### src/rtl/int_mul_var_lat.sv
// Iterative shift-add multiplier returning the low p_nbits of op1*op2.
// Latency tracks the highest set bit of op2, so small multipliers finish early.
module int_mul_var_lat #(
  parameter int p_nbits = 32
) (
  input  logic                   clk,
  input  logic                   reset,
  input  logic                   req_val,
  output logic                   req_rdy,
  input  logic [2*p_nbits-1:0]   req_msg,
  output logic                   resp_val,
  input  logic                   resp_rdy,
  output logic [p_nbits-1:0]     resp_msg,
  output logic                   busy
);

  typedef enum logic [1:0] {
    IDLE = 2'd0,
    CALC = 2'd1,
    DONE = 2'd2
  } state_e;

  state_e             state_q;
  logic [p_nbits-1:0] a_q;
  logic [p_nbits-1:0] b_q;
  logic [p_nbits-1:0] result_q;
  logic [5:0]         iter_q;

  logic [p_nbits-1:0] b_shift_d;
  logic [p_nbits-1:0] sum_d;
  logic               last_d;

  assign b_shift_d = b_q >> 1;
  assign sum_d     = b_q[0] ? (result_q + a_q) : result_q;
  // Stop once no multiplier bits remain, or after the final bit position.
  assign last_d    = (b_shift_d == '0) || (iter_q == 6'(p_nbits - 1));

  always_ff @(posedge clk or posedge reset) begin
    if (reset) begin
      state_q  <= IDLE;
      a_q      <= '0;
      b_q      <= '0;
      result_q <= '0;
      iter_q   <= '0;
    end else begin
      case (state_q)
        IDLE: begin
          if (req_val) begin
            a_q      <= req_msg[p_nbits-1:0];
            b_q      <= req_msg[2*p_nbits-1:p_nbits];
            result_q <= '0;
            iter_q   <= '0;
            state_q  <= CALC;
          end
        end
        CALC: begin
          result_q <= sum_d;
          a_q      <= a_q << 1;
          b_q      <= b_shift_d;
          iter_q   <= iter_q + 6'd1;
          if (last_d) state_q <= DONE;
        end
        DONE: begin
          if (resp_rdy) state_q <= IDLE;
        end
        default: state_q <= IDLE;
      endcase
    end
  end

  // Handshake outputs decode directly from the state register.
  assign req_rdy  = (state_q == IDLE);
  assign resp_val = (state_q == DONE);
  assign busy     = (state_q != IDLE);
  assign resp_msg = result_q;

endmodule
### config.mk
export PLATFORM = ihp-sg13g2
export DESIGN_NAME = int_mul_var_lat
export DESIGN_NICKNAME = d
export VERILOG_FILES = /design/src/rtl/int_mul_var_lat.sv
export SDC_FILE = /design/constraint.sdc
export NUM_CORES = 1
export LEC_CHECK = 0
export BUFFER_PORTS_ARGS = -buffer_cell sg13g2_buf_2
export CORE_UTILIZATION = 58
export DETAILED_ROUTE_END_ITERATION = 6
export HOLD_SLACK_MARGIN = 0.1
export PLACE_DENSITY = 0.82
export SETUP_SLACK_MARGIN = 0.5
export SLEW_MARGIN = 15
export SYNTH_ARGS = -nofsm -noshare
export SYNTH_HDL_FRONTEND = slang
export SYNTH_SLANG_ARGS = --single-unit
### constraint.sdc
create_clock -name clk -period 3.05 [get_ports clk]
set_input_delay 0.61 -clock clk [delete_from_list [all_inputs] [get_ports clk]]
set_output_delay 0.61 -clock clk [all_outputs]
set_load 0.01 [all_outputs]
### ihp-sg13g2_excerpts/config.mk
# Excerpt of ihp-sg13g2/config.mk
# The design's config.mk overrides what is set with ?=.
export DONT_USE_CELLS += \
sg13g2_lgcp_1 \
sg13g2_sighold \
sg13g2_slgcp_1 \
sg13g2_dfrbp_2
export IO_PLACER_V ?= Metal2
export IO_PLACER_H ?= Metal3
export MIN_ROUTING_LAYER    ?= Metal2
export MAX_ROUTING_LAYER    ?= Metal5
### ihp-sg13g2_excerpts/tech.lef
# Excerpt of ihp-sg13g2/lef/sg13g2_tech.lef
LAYER Metal2
  TYPE ROUTING ;
  DIRECTION VERTICAL ;
  PITCH 0.48 ;
  WIDTH 0.20 ;
END Metal2
LAYER Metal3
  TYPE ROUTING ;
  DIRECTION HORIZONTAL ;
  PITCH 0.42 ;
  WIDTH 0.20 ;
END Metal3
LAYER Metal4
  TYPE ROUTING ;
  DIRECTION VERTICAL ;
  PITCH 0.48 ;
  WIDTH 0.20 ;
END Metal4
LAYER Metal5
  TYPE ROUTING ;
  DIRECTION HORIZONTAL ;
  PITCH 0.42 ;
  WIDTH 0.20 ;
END Metal5
# Excerpt of ihp-sg13g2/lef/sg13g2_stdcell.lef
SITE CoreSite
  CLASS CORE ;
  SIZE 0.48 BY 3.78 ;
END CoreSite
### ihp-sg13g2_excerpts/setRC.tcl
# Excerpt of ihp-sg13g2/setRC.tcl
# kohm/um and pF/um, for estimates until the routed wires are extracted.
set_layer_rc -layer Metal2 -resistance 2.53519E-03 -capacitance 1.69121E-04
set_layer_rc -layer Metal3 -resistance 1.54329E-03 -capacitance 1.82832E-04
set_layer_rc -layer Metal4 -resistance 6.31424E-04 -capacitance 1.66454E-04
set_layer_rc -layer Metal5 -resistance 6.84051E-04 -capacitance 8.57431E-05
set_wire_rc -signal -resistance 2.07259E-03 -capacitance 1.73072E-04
set_wire_rc -clock -resistance 2.48603E-03 -capacitance 1.44812E-04
### ihp-sg13g2_excerpts/cells.lib
/* An excerpt, not the whole library; the values are those that the flow read. It holds, for a
   selection of cell families, the type with the most total area after synthesis. Some cells of the
   worst setup path after layout are included. Some of that path's arcs have their delay table, with
   only the index points near the path's slews and loads. Of an arc's conditions, only those that
   set its delay on the path are kept. Other cells, attributes and tables are omitted. */
/* ihp-sg13g2/lib/sg13g2_stdcell_typ_1p20V_25C.lib */
library (sg13g2_stdcell_typ_1p20V_25C) {
  delay_model : table_lookup;
  capacitive_load_unit (1,pf);
  leakage_power_unit : "1pW";
  time_unit : "1ns";
  voltage_unit : "1V";
  nom_temperature : 25;
  nom_voltage : 1.2;
  operating_conditions (sg13g2_stdcell_typ_1p20V_25C) {
    process : 1;
    temperature : 25;
    voltage : 1.2;
  }
  lu_table_template (TIMING_DELAY_7x7ds1) {
    variable_1 : input_net_transition;
    variable_2 : total_output_net_capacitance;
  }
  cell (sg13g2_a21oi_1) {
    area : 9.072;
    cell_leakage_power : 114.477;
    pin (Y) {
      direction : "output";
      function : "!((A1*A2)+B1)";
    }
    pin (A1) {
      direction : "input";
      capacitance : 0.00301392;
    }
    pin (A2) {
      direction : "input";
      capacitance : 0.00304949;
    }
    pin (B1) {
      direction : "input";
      capacitance : 0.00287829;
    }
  }
  cell (sg13g2_a221oi_1) {
    area : 14.5152;
    pin (Y) {
      direction : "output";
      function : "!((A1*A2)+(B1*B2)+C1)";
      timing () {
        related_pin : "A2";
        timing_sense : negative_unate;
        timing_type : combinational;
        when : "(A1 * B1 * !B2 * !C1)";
        cell_rise (TIMING_DELAY_7x7ds1) {
          index_1 ("0.0186, 0.0966");
          index_2 ("0.001, 0.0234, 0.039");
          values ( \
            "0.118621, 0.318279, 0.455509", \
            "0.148888, 0.349803, 0.48724" \
          );
        }
      }
    }
    pin (A1) {
      direction : "input";
      capacitance : 0.00296655;
    }
    pin (A2) {
      direction : "input";
      capacitance : 0.00300247;
    }
    pin (B1) {
      direction : "input";
      capacitance : 0.00292453;
    }
    pin (B2) {
      direction : "input";
      capacitance : 0.00302059;
    }
    pin (C1) {
      direction : "input";
      capacitance : 0.0028559;
    }
  }
  cell (sg13g2_and2_1) {
    area : 9.072;
    cell_leakage_power : 137.61;
    pin (X) {
      direction : "output";
      function : "(A*B)";
    }
    pin (A) {
      direction : "input";
      capacitance : 0.00254256;
    }
    pin (B) {
      direction : "input";
      capacitance : 0.00253612;
    }
  }
  cell (sg13g2_and2_2) {
    area : 10.8864;
    pin (X) {
      direction : "output";
      function : "(A*B)";
      timing () {
        related_pin : "B";
        timing_sense : positive_unate;
        timing_type : combinational;
        cell_fall (TIMING_DELAY_7x7ds1) {
          index_1 ("0.0966, 0.174, 0.3294");
          index_2 ("0.001, 0.0468");
          values ( \
            "0.114146, 0.179688", \
            "0.142229, 0.209803", \
            "0.18397, 0.255724" \
          );
        }
      }
    }
    pin (A) {
      direction : "input";
      capacitance : 0.00253864;
    }
    pin (B) {
      direction : "input";
      capacitance : 0.00255322;
    }
  }
  cell (sg13g2_dfrbpq_1) {
    area : 48.9888;
    cell_leakage_power : 510.516;
    pin (Q) {
      direction : "output";
      function : "IQ";
      timing () {
        related_pin : "CLK";
        timing_sense : non_unate;
        timing_type : rising_edge;
        cell_fall (TIMING_DELAY_7x7ds1) {
          index_1 ("0.0186, 0.0966");
          index_2 ("0.0234, 0.039, 0.0648");
          values ( \
            "0.209118, 0.243731, 0.300859", \
            "0.246853, 0.281603, 0.338701" \
          );
        }
      }
    }
    pin (CLK) {
      direction : "input";
      capacitance : 0.00276968;
    }
    pin (D) {
      direction : "input";
      capacitance : 0.00141962;
    }
    pin (RESET_B) {
      direction : "input";
      capacitance : 0.00508666;
    }
    ff (IQ,IQN) {
      clear : "RESET_B'";
      clocked_on : "CLK";
      next_state : "D";
    }
  }
  cell (sg13g2_mux2_1) {
    area : 18.144;
    pin (X) {
      direction : "output";
      function : "(!S*A0)+(S*A1)";
      timing () {
        related_pin : "A1";
        timing_sense : positive_unate;
        timing_type : combinational;
        cell_fall (TIMING_DELAY_7x7ds1) {
          index_1 ("0.0186, 0.0966, 0.174");
          index_2 ("0.001, 0.0234");
          values ( \
            "0.0969935, 0.171768", \
            "0.128675, 0.204437", \
            "0.152699, 0.230586" \
          );
        }
      }
    }
    pin (A0) {
      direction : "input";
      capacitance : 0.00278055;
    }
    pin (A1) {
      direction : "input";
      capacitance : 0.00288461;
    }
    pin (S) {
      direction : "input";
      capacitance : 0.00505031;
    }
  }
  cell (sg13g2_nand2_1) {
    area : 7.2576;
    cell_leakage_power : 81.2456;
    pin (Y) {
      direction : "output";
      function : "!(A*B)";
    }
    pin (A) {
      direction : "input";
      capacitance : 0.00288593;
    }
    pin (B) {
      direction : "input";
      capacitance : 0.00297812;
    }
  }
  cell (sg13g2_nor3_2) {
    area : 16.3296;
    pin (Y) {
      direction : "output";
      function : "!(A+B+C)";
      timing () {
        related_pin : "B";
        timing_sense : negative_unate;
        timing_type : combinational;
        cell_fall (TIMING_DELAY_7x7ds1) {
          index_1 ("0.0186, 0.0966, 0.174");
          index_2 ("0.001, 0.0468, 0.078");
          values ( \
            "0.0259962, 0.0790378, 0.113762", \
            "0.0530125, 0.125909, 0.163097", \
            "0.0680966, 0.161696, 0.204908" \
          );
        }
      }
    }
    pin (A) {
      direction : "input";
      capacitance : 0.00575969;
    }
    pin (B) {
      direction : "input";
      capacitance : 0.0057518;
    }
    pin (C) {
      direction : "input";
      capacitance : 0.00557185;
    }
  }
  cell (sg13g2_o21ai_1) {
    area : 9.072;
    cell_leakage_power : 126.64;
    pin (Y) {
      direction : "output";
      function : "!((A1+A2)*B1)";
      timing () {
        related_pin : "A1";
        timing_sense : negative_unate;
        timing_type : combinational;
        cell_fall (TIMING_DELAY_7x7ds1) {
          index_1 ("0.0186, 0.0966, 0.174, 0.3294");
          index_2 ("0.001, 0.0234, 0.039");
          values ( \
            "0.0463427, 0.141384, 0.206096", \
            "0.0732122, 0.176555, 0.241735", \
            "0.089886, 0.206298, 0.274053", \
            "0.11147, 0.254549, 0.329951" \
          );
        }
      }
    }
    pin (A1) {
      direction : "input";
      capacitance : 0.00337155;
    }
    pin (A2) {
      direction : "input";
      capacitance : 0.0033406;
    }
    pin (B1) {
      direction : "input";
      capacitance : 0.00320963;
    }
  }
}
Word-level counts from Yosys, hierarchy flattened. Cells that the tools add are included.

Input bits: 68. Register bits after elaboration: 104. Logic and storage cells: 35. Memories: 0. Bits in writable memories: 0. Bits in read-only memories: 0. Output and inout port bits: 35. Latch bits: 0.

Equality and inequality tests: 7. Add/sub/neg operators: 2. Shift operators: 0. $lt $le $gt $ge: 0. Div/mod/pow operators: 0. Reduce and logical (&&, ||, !) cells: 8. Multiply operators: 0. Bitwise gates (word level): 0. Muxes and demuxes: 13.

Operator list (count): case mux 32 bit (2 select lines) (3); two-way mux 32 bit (4); adder 32 bit (1); logical NOT 32 bit (1); case mux 6 bit (2 select lines) (1); adder 6 x 1 -> 6 bit (second input constant) (1); equality test 6 x 5 -> 1 bit (second input constant) (1); two-way mux 2 bit (3); two-way mux 6 bit (1); inequality test 2 bit (second input constant) (3); case mux 2 bit (3 select lines) (1); AND reduction 3 bit (2); nonzero test 2 bit (2); equality test 2 x 1 -> 1 bit (second input constant) (1); equality test 2 bit (second input constant) (1); logical NOT 2 bit (1); inequality test 2 x 1 -> 1 bit (second input constant) (1); AND reduction 2 bit (1); logical OR 1 bit (1).

Logic depth before layout (Yosys ltp).
Depth in word-level cells: 4. Gate-level depth with buffers: 14. Gate-level depth less buffers: 13.

Worst setup path after synthesis. Ideal clock, no wire load.

Path type: register -> register. Start: reg result_q[7] (netlist: resp_msg[7]). End: reg result_q[31] (netlist: resp_msg[31]). Setup slack: 1.088 ns. Arrival: 1.840 ns. Setup time: 0.122 ns. Stages on the path, launching flop included: 15. Path buffers: 1. Cell sequence: dfrbpq_1 > buf_8 > and2_2 > a221oi_1 > o21ai_1 > a21o_1 > o21ai_1 > a21oi_2 > a221oi_1 > nor4_2 > a221oi_1 > nor3_2 > xnor2_1 > a21o_1 > mux2_1.

Longest elaborated chain between the ends: 3.

Ends and longest elaborated chain: from (decl) (line 26) `logic [p_nbits-1:0] result_q;`; from (signal assigned) (line 57) `result_q <= sum_d;`; adder 32 bit (line 34) `assign sum_d = b_q[0] ? (result_q + a_q) : result_q;`; two-way mux 32 bit (line 34); case mux 32 bit (2 select lines) (line 46) `case (state_q)`.

No other way between the ends. The select of a mux whose other input is x is not followed. A chain may end at the register's enable or synchronous reset.

Final worst setup path.
Start: reg a_q[7]. End: reg result_q[31] (netlist: resp_msg[31]).

Longest elaborated chain between the ends: 3.

Ends and longest elaborated chain: from (decl) (line 24) `logic [p_nbits-1:0] a_q;`; from (signal assigned) (line 49) `a_q <= req_msg[p_nbits-1:0];`; from (signal assigned) (line 58) `a_q <= a_q << 1;`; adder 32 bit (line 34); two-way mux 32 bit (line 34); case mux 32 bit (2 select lines) (line 46).

No other way between the ends. The select of a mux whose other input is x is not followed.

Use of the excerpt's cells after synthesis.
Cells by type: dfrbpq_1 (count 104, area 5094.8 um^2); o21ai_1 (count 137, area 1242.9 um^2); nand2_1 (count 130, area 943.5 um^2); a21oi_1 (count 96, area 870.9 um^2); and2_1 (count 62, area 562.5 um^2); a221oi_1 (count 8, area 116.1 um^2); mux2_1 (count 6, area 108.9 um^2); nor3_2 (count 2, area 32.7 um^2); and2_2 (count 1, area 10.9 um^2); other types (27) (count 303, area 2931.5 um^2); all cells (count 849, area 11914.6 um^2).

Cell delays on the worst setup path of the routed design. Extracted parasitics: loads include the wires, and delays are computed at the effective capacitance, not at the whole load.

Path type: register -> register. Launch clock arrival: 0.2934 ns.

Arcs: dfrbpq_1 (timing arc CLK->Q, edge in and out rise->fall, wire delay to the input 0.0000 ns, input transition 0.0299 ns, load capacitance 0.0316 pF, arc delay 0.2325 ns); and2_2 (timing arc B->X, edge in and out fall->fall, wire delay to the input 0.0005 ns, input transition 0.1024 ns, load capacitance 0.0158 pF, arc delay 0.1373 ns); a221oi_1 (timing arc B2->Y, edge in and out fall->rise, wire delay to the input 0.0002 ns, input transition 0.0400 ns, load capacitance 0.0055 pF, arc delay 0.1553 ns); o21ai_1 (timing arc A1->Y, edge in and out rise->fall, wire delay to the input 0.0001 ns, input transition 0.1358 ns, load capacitance 0.0040 pF, arc delay 0.0966 ns); a21o_1 (timing arc B1->X, edge in and out fall->fall, wire delay to the input 0.0000 ns, input transition 0.0552 ns, load capacitance 0.0141 pF, arc delay 0.1432 ns); o21ai_1 (timing arc A1->Y, edge in and out fall->rise, wire delay to the input 0.0001 ns, input transition 0.0594 ns, load capacitance 0.0270 pF, arc delay 0.2648 ns); a21oi_2 (timing arc A1->Y, edge in and out rise->fall, wire delay to the input 0.0006 ns, input transition 0.2897 ns, load capacitance 0.0190 pF, arc delay 0.1599 ns); a221oi_1 (timing arc A1->Y, edge in and out fall->rise, wire delay to the input 0.0001 ns, input transition 0.1134 ns, load capacitance 0.0082 pF, arc delay 0.2048 ns); nor4_2 (timing arc B->Y, edge in and out rise->fall, wire delay to the input 0.0002 ns, input transition 0.1662 ns, load capacitance 0.0209 pF, arc delay 0.1147 ns); a221oi_1 (timing arc A2->Y, edge in and out fall->rise, wire delay to the input 0.0004 ns, input transition 0.0753 ns, load capacitance 0.0078 pF, arc delay 0.2012 ns); nor3_2 (timing arc B->Y, edge in and out rise->fall, wire delay to the input 0.0001 ns, input transition 0.1612 ns, load capacitance 0.0068 pF, arc delay 0.0770 ns); xnor2_1 (timing arc B->Y, edge in and out fall->fall, wire delay to the input 0.0001 ns, input transition 0.0485 ns, load capacitance 0.0080 pF, arc delay 0.1129 ns); a21o_1 (timing arc A2->X, edge in and out fall->fall, wire delay to the input 0.0001 ns, input transition 0.0679 ns, load capacitance 0.0038 pF, arc delay 0.1284 ns); mux2_1 (timing arc A1->X, edge in and out fall->fall, wire delay to the input 0.0000 ns, input transition 0.0320 ns, load capacitance 0.0018 pF, arc delay 0.1052 ns).

Arrival: 2.4297 ns. Data required time: 3.2392 ns. Setup slack: 0.8095 ns.

==> metrics.csv <==
metric,value,unit
Worst-path clk slew,30,ps
I/O pin count,103,
Critical Path RT,3240,ps
H-tree depth,4,
Buffers on Ports,102,
area grow syn2layout,14.0,%
switching part of the total power,33.0,%
minimum clock period,2240,ps
fin nets,1044,
# hold bufs at CTS,0,
CTS max path bufs,2,
violated checks,fanout limit,
Num CTS Buffers,17,
flop2flop setup slack,810,ps
Die Area,0.0318,mm²
Rel. slew slack,85.1,%
Reg2Reg Depth,13,
Worst R2R End,resp_msg[31],
share of layout cells above drive strength 1,13.6,%
post-layout util,67.9,%
largest net degree at the start of global routing,17,
launch point of the worst path,a_q[7],
die height,178,µm
Sequential Area,0.00509,mm²
startpoint types,flop,
gr ovfl total,0,
fin. max-slew vios,0,
WL final,23.0,mm
static leakage,0.485,µW
Fin. Hold Viols,0,
final setup fails,0,
worst-skew pair later-pin latency,310,ps
drt drc,0,
fin crit share,73.5,%
FMAX,446,MHz
hpwl dp,18.3,mm
clock sinks,104,
maximum VDD drop,6.81,mV
WL Metal2,12.0,mm
DP Worst Slack,817,ps
CTS tree,done,
setup bufs post-CTS,0,
Initial Utilization,59.6,%
Tightest Pin Transition,375,ps
"critical path fanouts, max",7,
max-fanout violation count,1,
Yosys reg bits,104,
vias in the first global route,5983,
clk_skew,19.9,ps
Die X,178,µm
worst hold start,b_q[15],
Seq pwr share,46.7,%
Placer Congestion,0.525,
post-CTS sizing,0,
Final Worst Setup Slack,810,ps
TNS Setup,0,ps
GRT Resource Usage Total,10.0,%
via count,6075,
Root Driver,buf_8,
row cnt,37,
Clock power frac,18.2,%
post-route ant nets,0,
global-route wire length before repair,37.4,mm
Finished Cell Area,0.0136,mm²
Logic pwr share,35.1,%
Cells after Synth,849,
crit path to,resp_msg[31],
outcome,finished with violations,
Ys Warns,1,
Vias/cell,6.19,
critical path endpoint category,flop,
Avg Inst Size Synth,14.0,µm²
1st-iter DRT viols,399,
sequential share of the synthesized area,42.8,%
drt pass-1 iters,4,
max cap viols,0,
# diodes,0,
Hold Crit Class,flop to flop,
area of the multi-input gates,0.00608,mm²
Crit Path Category,flop to flop,
fill cell count,998,
WL Metal3,10.0,mm
Pint,4380,µW
initial antenna violation count,0,
PwrDens,482,mW/mm²
routed wl Metal4,989,µm
Syn Nets,917,
CP arrival,2430,ps
Sw Pwr,2160,µW
Cell variety after synth,36,
DP Area,0.0128,mm²
Wirelength per Cell,23.4,µm
core area,0.0200,mm²
RSZ-0062 raised after global routing,no,
Reg-to-Reg Start,a_q[7],
num tapcells,0,
Mapped Area,0.0119,mm²
[synth_stat cells (all sizes together)]
cell type	n	share of area, %
a21oi	98	7.6
nor2b	10	0.76
dfrbpq	104	43
nor2	58	3.6
a22oi	15	1.4
a21o	15	1.6
o21ai	137	10
nand3b	1	0.11
and3	1	0.11
and2	63	4.8
inv	29	1.3
nand4	4	0.37
nor4	12	1.5
mux4	1	0.32
xor2	11	1.3
or3	9	0.96
buf	67	4.9
nand2	130	7.9
nor3	16	1.3
a221oi	8	0.97
or2	14	1.1
nand3	9	0.69
xnor2	21	2.6
nand2b	10	0.76
mux2	6	0.91
[through the flow]
step / hold slack, ps / total power [µW] / cells
floorplan: 271 / 4760 / 849
global placement: 284 / 5270 / 957
detailed placement: 288 / 5350 / 957
CTS: 297 / 6560 / 982
global route: 314 / 6990 / 982
finish: 296 / 6550 / 982
[power groups by stage]
stage,Clock (µW),Sequential (µW),Combinational (µW)
6_report,1190,3060,2300
2_1_floorplan,0,2890,1860
5_1_grt,1260,3130,2600
3_3_place_gp,0,3060,2210
4_1_cts,1210,3060,2290
3_5_place_dp,0,3070,2280
[sequential cells by signal, summed over array words and instances (netlist names)]
register  flops
a_q          32
b_q          32
iter_q        6
resp_msg     32
state_q       2
[logic make-up after synthesis]
group,share of synthesized area [%]
buffers and inverters,6.23
AOI/OAI and AO/OA,21.9
muxes,1.23
DFF,42.8
and+or+nand+nor,23.9
xor gates and xnor gates,3.90
[placed cells by master (no fill, tap or decap), drive strengths merged, types with 4 or more instances in the layout]
cell and n:
nand2b 10, nor3 16, buf 192, xnor2 21
dfrbpq 104, nor2 58, nand4 4, and2 63
mux2 6, or3 9, nor2b 10, inv 37
a21oi 98, nor4 12, nand2 130, xor2 11
o21ai 137, a21o 15, a221oi 8, a22oi 15
or2 14, nand3 9
[worst min-delay path by stage]
stage	end	slack [ps]	depth (start not counted)
after floorplan	b_q[14]	270	2
after global placement	b_q[29]	280	2
after detailed placement	b_q[1]	290	2
after CTS	b_q[1]	300	2
after global routing	b_q[20]	310	2
final	b_q[15]	300	2
[critical path: stages (launching register included)]
cell and delay, ps:
dfrbpq_1 230, and2_2 140, a221oi_1 160, o21ai_1 100, a21o_1 140, o21ai_1 260, a21oi_2 160, a221oi_1 200
nor4_2 110, a221oi_1 200, nor3_2 80, xnor2_1 110, a21o_1 130, mux2_1 110
[layout make-up]
type | count | area share (%)
inverter | 29 | 1.19
timing repair buffer | 175 | 10.7
clock inverter | 8 | 0.321
clock buffer | 17 | 5.52
sequential | 104 | 37.5
multi-input combinational | 649 | 44.7
[routing by layer]
layer	vias to the layer above	track usage, %	share of wire (%)
Metal3	152	15.5	44
Metal4	0	0.0993	4.3
Metal1	3220	-	-
Metal5	-	0	0
Metal2	2703	25.5	52
Note: power is estimated with default switching activity, not from simulation.
